$ cat config.mk
export PLATFORM = asap7
export DESIGN_NAME = delay_pipe
export DESIGN_NICKNAME = d
export VERILOG_FILES = /design/src/rtl/delay_pipe.sv
export SDC_FILE = /design/constraint.sdc
export NUM_CORES = 1
export LEC_CHECK = 0
export BUFFER_PORTS_ARGS = -buffer_cell BUFx4_ASAP7_75t_R
export CORE_AREA = 1 1 13.6 7.6
export CORNER = BC
export DETAILED_ROUTE_END_ITERATION = 6
export DIE_AREA = 0 0 14.6 8.6
export SLEW_MARGIN = 15
export SYNTH_ARGS = -nofsm -noshare
export SYNTH_HDL_FRONTEND = slang
export SYNTH_SLANG_ARGS = --single-unit
$ cat constraint.sdc
# times in ps, capacitances in fF
create_clock -name clk -period 350 [get_ports clk]
set_input_delay 70 -clock clk [delete_from_list [all_inputs] [get_ports clk]]
set_output_delay 70 -clock clk [all_outputs]
set_load 2 [all_outputs]
$ cat src/rtl/delay_pipe.sv
// Enable-gated delay line of p_depth stages with per-stage valid bits and a registered occupancy count.
// Latency: p_depth enabled edges from capture to out_*; stalled edges (en = 0) add one cycle each.
// No backpressure: en = 0 freezes every stage; clear flushes synchronously and wins over en.
module delay_pipe #(
    parameter int                 p_nbits       = 8,
    parameter int                 p_depth       = 4,
    parameter logic [p_nbits-1:0] p_reset_value = '0
) (
    input  logic                           clk,
    input  logic                           reset,
    input  logic                           en,
    input  logic                           clear,
    input  logic                           in_val,
    input  logic [p_nbits-1:0]             in_data,
    output logic                           out_val,
    output logic [p_nbits-1:0]             out_data,
    output logic [$clog2(p_depth+1)-1:0]   occ
);

    localparam int OW = $clog2(p_depth + 1);

    logic [p_nbits-1:0] data_q [p_depth];
    logic [p_depth-1:0] val_q;
    logic [OW-1:0]      occ_q;

    always_ff @(posedge clk or posedge reset) begin
        if (reset) begin
            for (int i = 0; i < p_depth; i++) begin
                data_q[i] <= p_reset_value;
            end
            val_q <= '0;
            occ_q <= '0;
        end else if (clear) begin
            for (int i = 0; i < p_depth; i++) begin
                data_q[i] <= p_reset_value;
            end
            val_q <= '0;
            occ_q <= '0;
        end else if (en) begin
            data_q[0] <= in_data;
            val_q[0]  <= in_val;
            for (int i = 1; i < p_depth; i++) begin
                data_q[i] <= data_q[i-1];
                val_q[i]  <= val_q[i-1];
            end
            // Modular add/subtract is safe: the true result always lies in 0..p_depth.
            occ_q <= occ_q + OW'(in_val) - OW'(val_q[p_depth-1]);
        end
    end

    assign out_val  = val_q[p_depth-1];
    assign out_data = data_q[p_depth-1];
    assign occ      = occ_q;

endmodule
$ cat asap7_excerpts/config.mk
# From asap7/config.mk (excerpt)
# The design's config.mk overrides what is set with ?=.
export DONT_USE_CELLS          = *x1p*_ASAP7* *xp*_ASAP7*
export DONT_USE_CELLS          += SDF* ICG*
export IO_PLACER_H             ?= M4
export IO_PLACER_V             ?= M5
export PLACE_DENSITY ?= 0.60
export MIN_ROUTING_LAYER       ?= M2
export MIN_CLK_ROUTING_LAYER   ?= M4
export MAX_ROUTING_LAYER       ?= M7
$ cat asap7_excerpts/tech.lef
# From asap7/lef/asap7_tech_1x_201209.lef (excerpt)
LAYER M2
  TYPE ROUTING ;
  DIRECTION HORIZONTAL ;
  WIDTH 0.018 ;
  PITCH 0.045 0.036 ;
END M2
LAYER M3
  TYPE ROUTING ;
  DIRECTION VERTICAL ;
  PITCH 0.036 ;
  WIDTH 0.018 ;
END M3
LAYER M4
  TYPE ROUTING ;
  DIRECTION HORIZONTAL ;
  PITCH 0.048 ;
  WIDTH 0.024 ;
END M4
LAYER M5
  TYPE ROUTING ;
  DIRECTION VERTICAL ;
  PITCH 0.048 ;
  WIDTH 0.024 ;
END M5
LAYER M6
  TYPE ROUTING ;
  DIRECTION HORIZONTAL ;
  PITCH 0.064 ;
  WIDTH 0.032 ;
END M6
LAYER M7
  TYPE ROUTING ;
  DIRECTION VERTICAL ;
  PITCH 0.064 ;
  WIDTH 0.032 ;
  TYPE ROUTING ;
  DIRECTION VERTICAL ;
END M7
# From asap7/lef/asap7sc7p5t_28_R_1x_220121a.lef (excerpt)
SITE asap7sc7p5t
  CLASS CORE ;
  SIZE 0.054 BY 0.270 ;
END asap7sc7p5t
$ cat asap7_excerpts/setRC.tcl
# From asap7/setRC.tcl (excerpt)
# Resistance in kohm and capacitance in fF, per um of wire. Final timing uses extracted values instead.
set_layer_rc -layer M2 -resistance 4.62311E-02 -capacitance 1.84542E-01
set_layer_rc -layer M3 -resistance 3.63251E-02 -capacitance 1.53955E-01
set_layer_rc -layer M4 -resistance 2.03083E-02 -capacitance 1.89434E-01
set_layer_rc -layer M5 -resistance 1.93005E-02 -capacitance 1.71593E-01
set_layer_rc -layer M6 -resistance 1.18619E-02 -capacitance 1.76146E-01
set_layer_rc -layer M7 -resistance 1.25311E-02 -capacitance 1.47030E-01
set_wire_rc -signal -resistance 3.23151E-02 -capacitance 1.73323E-01
set_wire_rc -clock -resistance 5.13971E-02 -capacitance 1.44549E-01
$ cat asap7_excerpts/cells.lib
/* Parts of the Liberty data used for synthesis and timing (excerpt, values as in the source). It
   holds, for a selection of cell families, the type with the most instances after synthesis of run
   1. It also covers part of the worst setup path after synthesis of run 1. Some of that path's arcs
   have their delay table, in full. Units and nominal conditions, the same in each file, are given
   once. Other cells, attributes and tables are omitted. */
/* asap7/lib/NLDM/asap7sc7p5t_OA_RVT_FF_nldm_211120.lib.gz */
library (asap7sc7p5t_OA_RVT_FF_nldm_211120) {
  delay_model : table_lookup;
  capacitive_load_unit (1,ff);
  leakage_power_unit : "1pW";
  time_unit : "1ps";
  voltage_unit : "1V";
  nom_temperature : 0;
  nom_voltage : 0.77;
  operating_conditions (PVT_0P77V_0C) {
    process : 1;
    temperature : 0;
    voltage : 0.77;
  }
  cell (OA211x2_ASAP7_75t_R) {
    area : 0.11664;
    leakage_power () {
      value : 109.87;
    }
    pin (Y) {
      direction : output;
      function : "(A1 * B * C) + (A2 * B * C)";
      max_capacitance : 92.16;
    }
    pin (A1) {
      direction : input;
      capacitance : 0.541166;
      rise_capacitance : 0.536639;
      fall_capacitance : 0.541166;
    }
    pin (A2) {
      direction : input;
      capacitance : 0.570419;
      rise_capacitance : 0.570067;
      fall_capacitance : 0.570419;
    }
    pin (B) {
      direction : input;
      capacitance : 0.437017;
      rise_capacitance : 0.437017;
      fall_capacitance : 0.430291;
    }
    pin (C) {
      direction : input;
      capacitance : 0.447261;
      rise_capacitance : 0.447261;
      fall_capacitance : 0.439142;
    }
  }
}
/* asap7/lib/NLDM/asap7sc7p5t_SIMPLE_RVT_FF_nldm_211120.lib.gz */
library (asap7sc7p5t_SIMPLE_RVT_FF_nldm_250407) {
  lu_table_template (delay_template_7x7) {
    variable_1 : input_net_transition;
    variable_2 : total_output_net_capacitance;
  }
  cell (NAND2x1_ASAP7_75t_R) {
    area : 0.08748;
    cell_leakage_power : 73.0228;
    leakage_power () {
      value : 73.0228;
    }
    pin (Y) {
      direction : output;
      function : "(!A) + (!B)";
      max_capacitance : 46.08;
    }
    pin (A) {
      direction : input;
      capacitance : 1.07898;
      rise_capacitance : 1.07898;
      fall_capacitance : 1.04531;
    }
    pin (B) {
      direction : input;
      capacitance : 1.08055;
      rise_capacitance : 1.07894;
      fall_capacitance : 1.08055;
    }
  }
  cell (XOR2x2_ASAP7_75t_R) {
    area : 0.16038;
    pin (Y) {
      direction : output;
      function : "(A * !B) + (!A * B)";
      max_capacitance : 92.16;
      timing () {
        related_pin : "B";
        timing_sense : non_unate;
        timing_type : combinational;
        cell_rise (delay_template_7x7) {
          index_1 ("5, 10, 20, 40, 80, 160, 320");
          index_2 ("1.44, 2.88, 5.76, 11.52, 23.04, 46.08, 92.16");
          values ( \
            "23.7563, 26.3745, 30.8549, 38.8895, 54.2573, 84.6917, 145.422", \
            "25.3921, 28.0178, 32.4869, 40.5247, 55.8974, 86.3347, 147.082", \
            "28.3523, 30.9757, 35.4471, 43.4804, 58.8523, 89.293, 150.045", \
            "32.7811, 35.3928, 39.8584, 47.8967, 63.2699, 93.7107, 154.458", \
            "39.2371, 41.8523, 46.3264, 54.3679, 69.7531, 100.177, 160.907", \
            "48.7828, 51.403, 55.8866, 63.9474, 79.327, 109.777, 170.522", \
            "63.5591, 66.2051, 70.6985, 78.7952, 94.2042, 124.651, 185.44" \
          );
        }
      }
    }
    pin (A) {
      direction : input;
      capacitance : 0.995826;
      rise_capacitance : 0.918719;
      fall_capacitance : 0.995826;
    }
    pin (B) {
      direction : input;
      capacitance : 1.08174;
      rise_capacitance : 1.08174;
      fall_capacitance : 1.0752;
    }
  }
}
/* asap7/lib/NLDM/asap7sc7p5t_SEQ_RVT_FF_nldm_220123.lib */
library (asap7sc7p5t_SEQ_RVT_FF_nldm_220123) {
  lu_table_template (delay_template_7x7) {
    variable_1 : input_net_transition;
    variable_2 : total_output_net_capacitance;
  }
  cell (DFFASRHQNx1_ASAP7_75t_R) {
    area : 0.37908;
    leakage_power () {
      value : 190.671;
    }
    pin (QN) {
      direction : output;
      function : "IQN";
      max_capacitance : 46.08;
      timing () {
        related_pin : "CLK";
        timing_sense : non_unate;
        timing_type : rising_edge;
        cell_rise (delay_template_7x7) {
          index_1 ("5, 10, 20, 40, 80, 160, 320");
          index_2 ("0.72, 1.44, 2.88, 5.76, 11.52, 23.04, 46.08");
          values ( \
            "36.9439, 40.4758, 46.3054, 55.9834, 72.4464, 103.23, 163.707", \
            "38.459, 42.001, 47.8334, 57.5094, 74.0094, 104.727, 165.441", \
            "41.1668, 44.7092, 50.5411, 60.2201, 76.7139, 107.432, 168.159", \
            "45.1073, 48.6359, 54.4694, 64.1477, 80.6348, 111.372, 172.001", \
            "50.24, 53.786, 59.6159, 69.2883, 85.7843, 116.456, 177.253", \
            "56.9003, 60.432, 66.263, 75.9417, 92.3965, 123.158, 183.723", \
            "64.9872, 68.507, 74.3301, 83.9773, 100.474, 131.281, 191.669" \
          );
        }
      }
    }
    pin (CLK) {
      direction : input;
      capacitance : 0.503152;
      rise_capacitance : 0.503152;
      fall_capacitance : 0.502958;
    }
    pin (D) {
      direction : input;
      capacitance : 0.623429;
      rise_capacitance : 0.623429;
      fall_capacitance : 0.620511;
    }
    pin (RESETN) {
      direction : input;
      capacitance : 0.802909;
      rise_capacitance : 0.802909;
      fall_capacitance : 0.800303;
    }
    pin (SETN) {
      direction : input;
      capacitance : 1.16446;
      rise_capacitance : 1.16211;
      fall_capacitance : 1.16446;
    }
    ff (IQN,IQNN) {
      clear : "!SETN";
      clocked_on : "CLK";
      next_state : "!D";
      preset : "!RESETN";
    }
  }
}
### Use of the excerpt's cells after synthesis of run 1

Instances and area
* DFFASRHQNx1: count 39, total area 14.784 um2
* NAND2x1: count 38, total area 3.324 um2
* OA211x2: count 37, total area 4.316 um2
* XOR2x2: count 1, total area 0.160 um2
* types not in the excerpt (12): count 55, total area 4.432 um2
* all cells: count 170, total area 27.017 um2

### Worst setup path after synthesis of run 1, arc by arc

OpenSTA, ideal clock, no wires.

* path kind: reg2reg
* clock arrival at the launching flip-flop: 0.0 ps

Arcs
* DFFASRHQNx1: timing arc CLK->QN, edges rise->rise, input slew 0.0 ps, load 4.74 fF, cell delay 51.0 ps
* XOR2x2: timing arc B->Y, edges rise->rise, input slew 38.0 ps, load 0.58 fF, cell delay 30.8 ps
* AND2x2: timing arc B->Y, edges rise->rise, input slew 7.0 ps, load 1.65 fF, cell delay 15.5 ps
* FAx1: timing arc CI->CON, edges rise->fall, input slew 9.0 ps, load 0.92 fF, cell delay 13.0 ps
* XNOR2x2: timing arc B->Y, edges fall->rise, input slew 22.9 ps, load 1.73 fF, cell delay 25.4 ps
* AND3x1: timing arc C->Y, edges rise->rise, input slew 10.2 ps, load 0.65 fF, cell delay 17.6 ps
* OA21x2: timing arc A2->Y, edges rise->rise, input slew 9.1 ps, load 0.62 fF, cell delay 14.9 ps

* arrival time: 168.1 ps
* required time: 335.3 ps
* setup slack: 167.2 ps

==> results of run 1 <==
routing by layer:
layer | vias up | track usage | part of all wire
M4 | 15 | 0.02613 | 0.092
M6 | 0 | 0 | 0
M5 | 0 | 0.01596 | 0.029
M7 | - | 0 | 0
M3 | 73 | 0.07199 | 0.43
M1 | 603 | - | -
M2 | 924 | 0.1026 | 0.45
layout make-up:
class | count | area (µm²) | area share
flip-flops and latches | 39 | 14.78 | 0.4694
multi-input cells | 86 | 9.025 | 0.2866
repair buffers | 25 | 2.537 | 0.08056
tie cells | 39 | 1.706 | 0.05417
well taps | 48 | 1.400 | 0.04444
inverters | 24 | 1.152 | 0.03657
clock buffers | 8 | 0.8894 | 0.02824
power by group through the flow:
stage | registers [mW] | clock network (mW) | logic (mW)
floorplan | 0.137 | 0 | 0.0553
global route | 0.136 | 0.122 | 0.0678
finish | 0.135 | 0.115 | 0.0641
global placement | 0.138 | 0 | 0.0639
detailed placement | 0.138 | 0 | 0.0644
CTS | 0.135 | 0.118 | 0.0645
cells by family after synthesis:
family / Yosys count / synth area share
buf+inv: 44 / 0.1171
compound gates: 41 / 0.1759
simple gates: 41 / 0.1328
flops: 39 / 0.5472
xor+xnor: 3 / 0.01781
fa+ha+maj: 1 / 0.007555
other cells: 1 / 0.001619
registers in the layout, summed over array words and instances, names as in the netlist:
register and flops:
data_q 24, occ 3, out_data 8, val_q 4
critical path: cells and delay by family, from the launching register on:
| kind | cells | cell delay, ps |
|---|---|---|
| buffers and inverters | 2 | 40 |
| DFF | 1 | 52 |
stage by stage:
| step | cells | setup WS [ps] | hold WS, ps |
|---|---|---|---|
| 6_report | 269 | 146.2 | 51.58 |
| 5_1_grt | 269 | 140.7 | 49.47 |
| 4_1_cts | 269 | 145.2 | 50.69 |
| 3_5_place_dp | 261 | 137.0 | 54.28 |
| 3_3_place_gp | 261 | 138.2 | 53.41 |
| 2_1_floorplan | 208 | 167.2 | 53.06 |
worst max path at each step:
stage               startpoint         end  slack, ps  cells after the start
floorplan               occ[0]      occ[2]        167                      6
global placement         clear  data_q[21]        138                      3
detailed placement       clear  data_q[29]        137                      3
CTS                   val_q[3]     out_val        145                      2
global route          val_q[3]     out_val        141                      2
finish                val_q[3]     out_val        146                      2
placed cells by master, fill, tap and decap left out, types with 2 or more instances in the layout:
cell type and count:
XNOR2x2 2, BUFx2 2, BUFx4 29, INVx1 23
OA211x2 37, DFFASRHQNx1 39, NAND2x1 38, AOI21x1 2
OA21x2 2, TIEHIx1 39, AND3x1 2
==> metrics.txt, run 1 <==
CTS root buffer=BUFx4; CTS Sinks=39; largest net degree at the start of global routing=44; relative slew slack=0.5185; Pleak=13.99 nW; gpl congestion=0.4924; R2R Path Start=occ[0]; Tot Pwr=0.3141 mW; Clk pwr share=0.366; CP endpoint kind=primary output; buffers added on ports=24; worst reg-to-reg setup slack=160 ps; CP arrival=134 ps; Num CTS Buffers=5; share of post-route cells with drive strength above 1=0.3484; Die ar.=125.6 µm²; actual slew at the worst max-slew pin=154.1 ps; slowest CP cell=DFFASRHQNx1; Layout fillers=419; Pre-antenna DRT Iters=3; Routed Antenna Nets=0; # resized after CTS=0; crit-path cells=INVx1 > BUFx4; M3 WL post-DR=177 µm; Power Density=9973 nW/µm²; row count=24; Setup TNS=0 ps; Post-Route WL=414 µm; M2 WL=186 µm; CTS max path bufs=2; VDD IR max=2.286 mV; Mean Syn Cell Area=0.1589 µm²; Final Instance Area=31.49 µm²; switching pwr=0.09405 mW; MaxCap Viol Count=0; Reg clk slew, reported paths=17 ps; Fin. Hold Viols=0; Largest stage delay, worst path=52 ps; Initial Util=0.3328; Skew-Pair Late Insertion Delay=42 ps; Worst Hold Path Cells=2; # IOs=25; R2R cell count=6; cells after synthesis=170; status=finished, final reports clean; vias per cell=6.004; GRT Total Usage=0.04375; H-tree depth=2; clock period minus worst slack=203.8 ps; Internal=0.2200 mW; area grow syn2layout=16.57%; crit-path max FO=3; chip width=14.60 µm; fin. max-slew vios=0; drt first-iter violations=69; FF-to-FF End=occ[2]; DR vias=1,615; Core ar.=81.18 µm²; Post-synth ARST share=1.000; dpl hpwl=264.8 µm; vias in the first global route=1,485; DRC Markers=0; Yosys top cell by area=DFFASRHQNx1; Setup-failing EPs final=0; # diodes=0; top cells by count, synth=39 x DFFASRHQNx1, 38 x NAND2x1, 37 x OA211x2; synthesized area=27.02 µm²; post-CTS setup buffers=0; most frequent cell after synthesis=DFFASRHQNx1; Final Cycle Share=0.5822; Final Util=0.3879; post-synth top area share=0.5472; register area share after synthesis=0.5472; hold path startpoint=in_data[3]; Distinct cells, synth=16; CTS tree=done; Net Sw Frac=0.2994; Synth Register Bits=39; CTS Hold Buffers Added=0; M4 wire length=38 µm; NumNets Final=234; clk_skew=1.780 ps; hold crit path type=in2reg; startpoint types=flip-flop; yosys warns=1; hold endpoint=data_q[27]; Area contributors post-synth=DFFASRHQNx1 55%, OA211x2 16%, NAND2x1 12%, BUFx2 3.8%, INVx1 3.7%; FMAX=4908 MHz; dpl cell area=30.60 µm²; die height=8.600 µm; Remaining Overflow, GRT=0; Top FF cell, synth=DFFASRHQNx1; sequential share of power=0.430; WS Path Type=reg2out; combinational share of power=0.204; global-route wire length before repair=689 µm; post-DR wirelength/cell=1.539 µm; RSZ-0062 raised after global routing=no; required time worst endpoint=280 ps
Power figures use the tool's default switching activity.
==> run 2, diff against run 1 <==
ABC_AREA = 1   (was not set)
CORE_AREA = 1 1 13.2 7.4   (was 1 1 13.6 7.6)
DIE_AREA = 0 0 14.2 8.4   (was 0 0 14.6 8.6)
clock period = 210 ps   (was 350 ps; I/O delays follow)
==> run 2 against run 1 <==
Power up 41%. Utilization up 1.2 points. Critical path depth up 5. Largest power group is now clock. Routed wire length down 6.3%. Cell count down 6.3%. Register-to-register slack worse by 140 ps. Count of clock-buffer cells in the layout down 1. Clock power up 80%. Die area down 5.0%. Highest routed layer unchanged. First-iteration DRC count down 30%.
==> metrics.txt, run 2 <==
status=finished, final reports clean (unchanged); CTS Hold Buffers Added=0 (unchanged); dpl hpwl=256.9 µm (was 264.8 µm); # IOs=25 (unchanged); Power Density=14,690 nW/µm² (was 9973 nW/µm²); hold crit path type=in2reg (unchanged); Die ar.=119.3 µm² (was 125.6 µm²); row count=23 (was 24); Remaining Overflow, GRT=0 (unchanged); Layout fillers=383 (was 419); Pleak=12.21 nW (was 13.99 nW); vias in the first global route=1,285 (was 1,485); share of post-route cells with drive strength above 1=0.2864 (was 0.3484); largest net degree at the start of global routing=40 (was 44); buffers added on ports=24 (unchanged); fin. max-slew vios=0 (unchanged); Area contributors post-synth=DFFASRHQNx1 59%, AO22x2 11%, AO22x1 9.4%, INVx1 7.3%, BUFx2 2.9% (was DFFASRHQNx1 55%, OA211x2 16%, NAND2x1 12%, BUFx2 3.8%, INVx1 3.7%); max reg flops=24 (unchanged); clk_skew=1.693 ps (was 1.780 ps); gpl congestion=0.4797 (was 0.4924); required time worst endpoint=239 ps (was 280 ps); Hold WS=15.19 ps (was 51.58 ps); Setup-failing EPs final=0 (unchanged); DRC Markers=0 (unchanged); Skew-Pair Late Insertion Delay=41 ps (was 42 ps); # diodes=0 (unchanged); Distinct cells, synth=19 (was 16); Core ar.=75.45 µm² (was 81.18 µm²); MaxCap Viol Count=0 (unchanged); post-synth top area share=0.5858 (was 0.5472); clock period minus worst slack=185.4 ps; Num CTS Buffers=5 (unchanged); area grow syn2layout=19.53% (was 16.57%); die height=8.400 µm (was 8.600 µm); CP endpoint kind=flip-flop (was primary output); GRT Total Usage=0.04319 (was 0.04375); Top FF cell, synth=DFFASRHQNx1 (unchanged); actual slew at the worst max-slew pin=92.70 ps (was 154.1 ps); register area share after synthesis=0.5858 (was 0.5472); Final Instance Area=30.17 µm² (was 31.49 µm²); FMAX=5393 MHz; cells after synthesis=150 (was 170); multi-input logic area=6.765 µm² (was 9.025 µm²); H-tree depth=2 (unchanged); synthesized area=25.24 µm² (was 27.02 µm²); top cells by count, synth=42 x INVx1, 39 x DFFASRHQNx1, 19 x AO22x2 (was 39 x DFFASRHQNx1, 38 x NAND2x1, 37 x OA211x2); CP arrival=214 ps (was 134 ps); crit-path max FO=3 (unchanged); most frequent cells in the layout=42 x INVx1, 39 x DFFASRHQNx1, 39 x TIEHIx1, 29 x BUFx4, 19 x AO22x2 (was 39 x DFFASRHQNx1, 39 x TIEHIx1, 38 x NAND2x1, 37 x OA211x2, 29 x BUFx4); Routed Antenna Nets=0 (unchanged); DR vias=1,438 (was 1,615); Mean Syn Cell Area=0.1683 µm² (was 0.1589 µm²); dpl cell area=29.17 µm² (was 30.60 µm²); CTS max path bufs=2 (unchanged); yosys warns=1 (unchanged); Initial Util=0.3345 (was 0.3328); Yosys top cell by area=DFFASRHQNx1 (unchanged); FF/Latch Area=14.78 µm² (unchanged); Reg clk slew, reported paths=18 ps (was 17 ps); most common cell after layout, fill and taps aside=INVx1; RSZ-0062 raised after global routing=no (unchanged); Final Cycle Share=0.8830; chip width=14.20 µm (was 14.60 µm); WS Path Type=reg2reg (was reg2out); startpoint types=flip-flop (unchanged); post-CTS setup buffers=0 (unchanged); drt first-iter violations=48 (was 69); Pre-antenna DRT Iters=2 (was 3); relative slew slack=0.7103 (was 0.5185); vias per cell=5.706 (was 6.004); CTS tree=done (unchanged); post-DR wirelength/cell=1.540 µm (was 1.539 µm); # resized after CTS=0 (unchanged); most frequent cell after synthesis=INVx1 (was DFFASRHQNx1); global-route wire length before repair=623 µm (was 689 µm); NumNets Final=219 (was 234); Setup TNS=0 ps (unchanged); Post-synth ARST share=1.000 (unchanged); Synth Register Bits=39 (unchanged); Top reg by flops=data_q (unchanged); Post-Route WL=388 µm (was 414 µm); CTS root buffer=BUFx4 (unchanged); Fin. Hold Viols=0 (unchanged); VDD IR max=4.305 mV (was 2.286 mV); CTS Sinks=39 (unchanged)
-- run 2: cell type report --
cell class | count | area share
clock buffer | 7 | 0.03045
sequential | 39 | 0.4901
clock inverter | 1 | 0.002417
timing repair buffer | 26 | 0.08893
tap | 46 | 0.04447
tie | 39 | 0.05655
multi-input combinational | 51 | 0.2243
inverter | 43 | 0.06283
-- run 2: report_power, final --
group	leakage [nW]	internal [mW]	total, mW	switching [mW]
sequential	3.98	0.175	0.179	0.00391
clock	0.810	0.113	0.207	0.0941
combinational	7.43	0.0239	0.0576	0.0338
-- run 2: kinds of logic after synthesis --
family | after synthesis | share of synthesized area
adders and majority gates | 1 | 0.008088
DFF | 39 | 0.5858
xor gates and xnor gates | 2 | 0.01271
buffers and inverters | 59 | 0.1444
and+or+nand+nor | 8 | 0.03004
other | 1 | 0.001733
AOI/OAI and AO/OA | 40 | 0.2172
-- run 2: worst paths after layout --
kind,startpoint,slack [ps],cells after the start,to
setup reg to reg,occ[0],25,7,occ[2]
max in group asynchronous,reset,155,3,data_q[31]
hold reg to reg,data_q[15],45,2,out_data[7]
min in group asynchronous,reset,31,3,out_data[2]
hold / removal,in_data[3],15,2,data_q[27]
setup / recovery,occ[0],25,7,occ[2]
-- run 2: through the flow --
stage / setup slack (ps) / std cells / utilization / total power [mW]
floorplan: 32.40 / 188 / - / 0.2311
global route: 20.22 / 252 / 0.3998 / 0.4588
detailed placement: 27.69 / 244 / 0.3867 / 0.2413
CTS: 25.09 / 252 / 0.3998 / 0.4472
global placement: 30.03 / 244 / 0.3867 / 0.2410
finish: 24.56 / 252 / 0.3998 / 0.4432
-- run 2: critical path, cell delays in order (launching register included) --
cell and delay, ps:
DFFASRHQNx1 50, XOR2x2 31, AND2x2 18, FAx1 14, XNOR2x2 25, NAND2x1 8
AND2x2 17, NOR2x1 8
-- run 2: routing by layer --
metal  vias to the layer above  wire [µm]  part of all wire  global-route usage
M5                           0         10             0.026             0.01180
M2                         825        183              0.47              0.1069
M3                          63        154              0.40             0.06805
M4                          15         41              0.11             0.02802
M6                           0          0                 0                   0
M1                         535          -                 -                   -
M7                           -          0                 0                   0
==> run 3, diff against run 2 <==
BUFFER_PORTS_ARGS = -buffer_cell BUFx2_ASAP7_75t_R   (was -buffer_cell BUFx4_ASAP7_75t_R)
==> run 3 against run 2 <==
Power is 11% lower. Critical path type unchanged. Utilization is 1.2 points lower. Fmax is 0.58% higher. Cell count stayed put. Combinational power is 6.2% lower.
==> metrics.txt, run 3 (same netlist as run 2, synthesis figures left out) <==
CTS Hold Buffers Added=0 (unchanged); Final Cycle Share=0.8780 (was 0.8830); M2 WL=192 µm (was 183 µm); crit-path cells=XOR2x2 > AND2x2 > FAx1 > XNOR2x2 > NAND2x1 > AND2x2 > NOR2x1 (unchanged); CTS tree=done (unchanged); R2R Path Start=occ[0] (unchanged); FF-to-FF End=occ[2] (unchanged); relative slew slack=0.7364 (was 0.7103); # IOs=25 (unchanged); Largest stage delay, worst path=51 ps (was 50 ps); CTS root buffer=BUFx4 (unchanged); Setup TNS=0 ps (unchanged); max reg flops=24 (unchanged); WS Path Type=reg2reg (unchanged); RSZ-0062 raised after global routing=no (unchanged); R2R cell count=7 (unchanged); Skew-Pair Late Insertion Delay=41 ps (about the same); M4 wire length=38 µm (was 41 µm); Worst Hold Path Cells=2 (unchanged); clk_skew=1.826 ps (was 1.693 ps); post-CTS setup buffers=0 (unchanged); Remaining Overflow, GRT=0 (unchanged); Routed Antenna Nets=0 (unchanged); required time worst endpoint=240 ps (was 239 ps); final cell count without fillers=252 (unchanged); # resized after CTS=0 (unchanged); buffers added on ports=24 (unchanged); status=finished, final reports clean (unchanged); CTS max path bufs=2 (unchanged); die height=8.400 µm (unchanged); hold endpoint=data_q[27] (unchanged); CTS Sinks=39 (unchanged); DRC Markers=0 (unchanged); Hold WS=9.868 ps (was 15.19 ps); DR vias=1,412 (was 1,438); Top reg by flops=data_q (unchanged); Setup-failing EPs final=0 (unchanged); MaxCap Viol Count=0 (unchanged); H-tree depth=2 (unchanged); gpl congestion=0.4951 (was 0.4797); Pleak=11.15 nW (was 12.21 nW); dpl hpwl=268.4 µm (was 256.9 µm); Power Density=13,490 nW/µm² (was 14,690 nW/µm²); Fin. Hold Viols=0 (unchanged); Die ar.=119.3 µm² (unchanged); Reg clk slew, reported paths=17 ps (was 18 ps); Core ar.=75.45 µm² (unchanged); area grow syn2layout=15.94% (was 19.53%); largest net degree at the start of global routing=39 (was 40); Tot Pwr=0.3948 mW (was 0.4432 mW); global-route wire length before repair=621 µm (was 623 µm); actual slew at the worst max-slew pin=84.35 ps (was 92.70 ps); most common cell after layout, fill and taps aside=INVx1 (unchanged); VDD IR max=3.775 mV (was 4.305 mV); vias in the first global route=1,240 (was 1,285); hold crit path type=in2reg (unchanged); clock period minus worst slack=184.4 ps (was 185.4 ps); Post-Route WL=394 µm (was 388 µm); crit-path max FO=3 (unchanged); NumNets Final=219 (unchanged); share of post-route cells with drive strength above 1=0.2864 (unchanged); DR top layer=M5 (unchanged); post-DR wirelength/cell=1.563 µm (was 1.540 µm); fin. max-slew vios=0 (unchanged); CP endpoint kind=flip-flop (unchanged); hold path startpoint=in_data[3] (unchanged); CP dominant cell by count=AND2x2 (unchanged); startpoint types=flip-flop (unchanged); CP arrival=214 ps (about the same); vias per cell=5.603 (was 5.706); row count=23 (unchanged); most frequent cells in the layout=42 x INVx1, 39 x DFFASRHQNx1, 39 x TIEHIx1, 25 x BUFx2, 19 x AO22x2 (was 42 x INVx1, 39 x DFFASRHQNx1, 39 x TIEHIx1, 29 x BUFx4, 19 x AO22x2); Pre-antenna DRT Iters=2 (unchanged); drt first-iter violations=48 (unchanged); # diodes=0 (unchanged); FMAX=5424 MHz (was 5393 MHz); chip width=14.20 µm (unchanged); Initial Util=0.3345 (unchanged); worst reg-to-reg setup slack=26 ps (was 25 ps); GRT Total Usage=0.04319 (unchanged); slowest CP cell=DFFASRHQNx1 (unchanged); dpl cells=244 (unchanged); M3 WL post-DR=151 µm (was 154 µm); Num CTS Buffers=5 (unchanged)
## run 3: layer usage
metal	GRT usage	vias to the layer above
M2	0.1116	810
M6	0	0
M3	0.06177	51
M7	0	-
M1	-	535
M4	0.02735	16
M5	0.01549	0
## run 3: how the worst max path moves through the flow
stage / from / end / depth (start not counted)
6_report: occ[0] / occ[2] / 7
5_1_grt: occ[0] / occ[2] / 7
4_1_cts: occ[0] / occ[2] / 7
3_5_place_dp: occ[0] / occ[2] / 7
3_3_place_gp: occ[0] / occ[2] / 7
2_1_floorplan: occ[0] / occ[2] / 7
## run 3: per-stage QoR
| stage | setup slack (ps) | util | area, µm² |
|---|---|---|---|
| 4_1_cts | 24.91 | 0.3878 | 29.26 |
| 3_3_place_gp | 29.92 | 0.3782 | 28.53 |
| 2_1_floorplan | 32.40 | - | 26.90 |
| 5_1_grt | 20.00 | 0.3878 | 29.26 |
| 3_5_place_dp | 26.10 | 0.3782 | 28.53 |
| 6_report | 25.63 | 0.3878 | 29.26 |
## run 3: area by class of cell
class	instances	area, µm²
fillers	378	46.19
flip-flops and latches	39	14.78
multi-input cells	51	6.765
repair buffers	26	2.041
inverters	43	1.895
tie cells	39	1.706
well taps	46	1.341
clock buffers	6	0.5832
clock inverters	2	0.1458
## run 3: worst max-delay path, delay by kind of cell, from the launching register on
| family | cells | cell delay, ps |
|---|---|---|
| and+or+nand+nor | 4 | 50 |
| xor gates and xnor gates | 2 | 56 |
| DFF | 1 | 51 |
| adders and majority gates | 1 | 15 |
## run 3: report_power, final
group	switching, mW	internal [mW]
Combinational	0.0339	0.0201
Clock	0.0939	0.0682
Sequential	0.00398	0.175
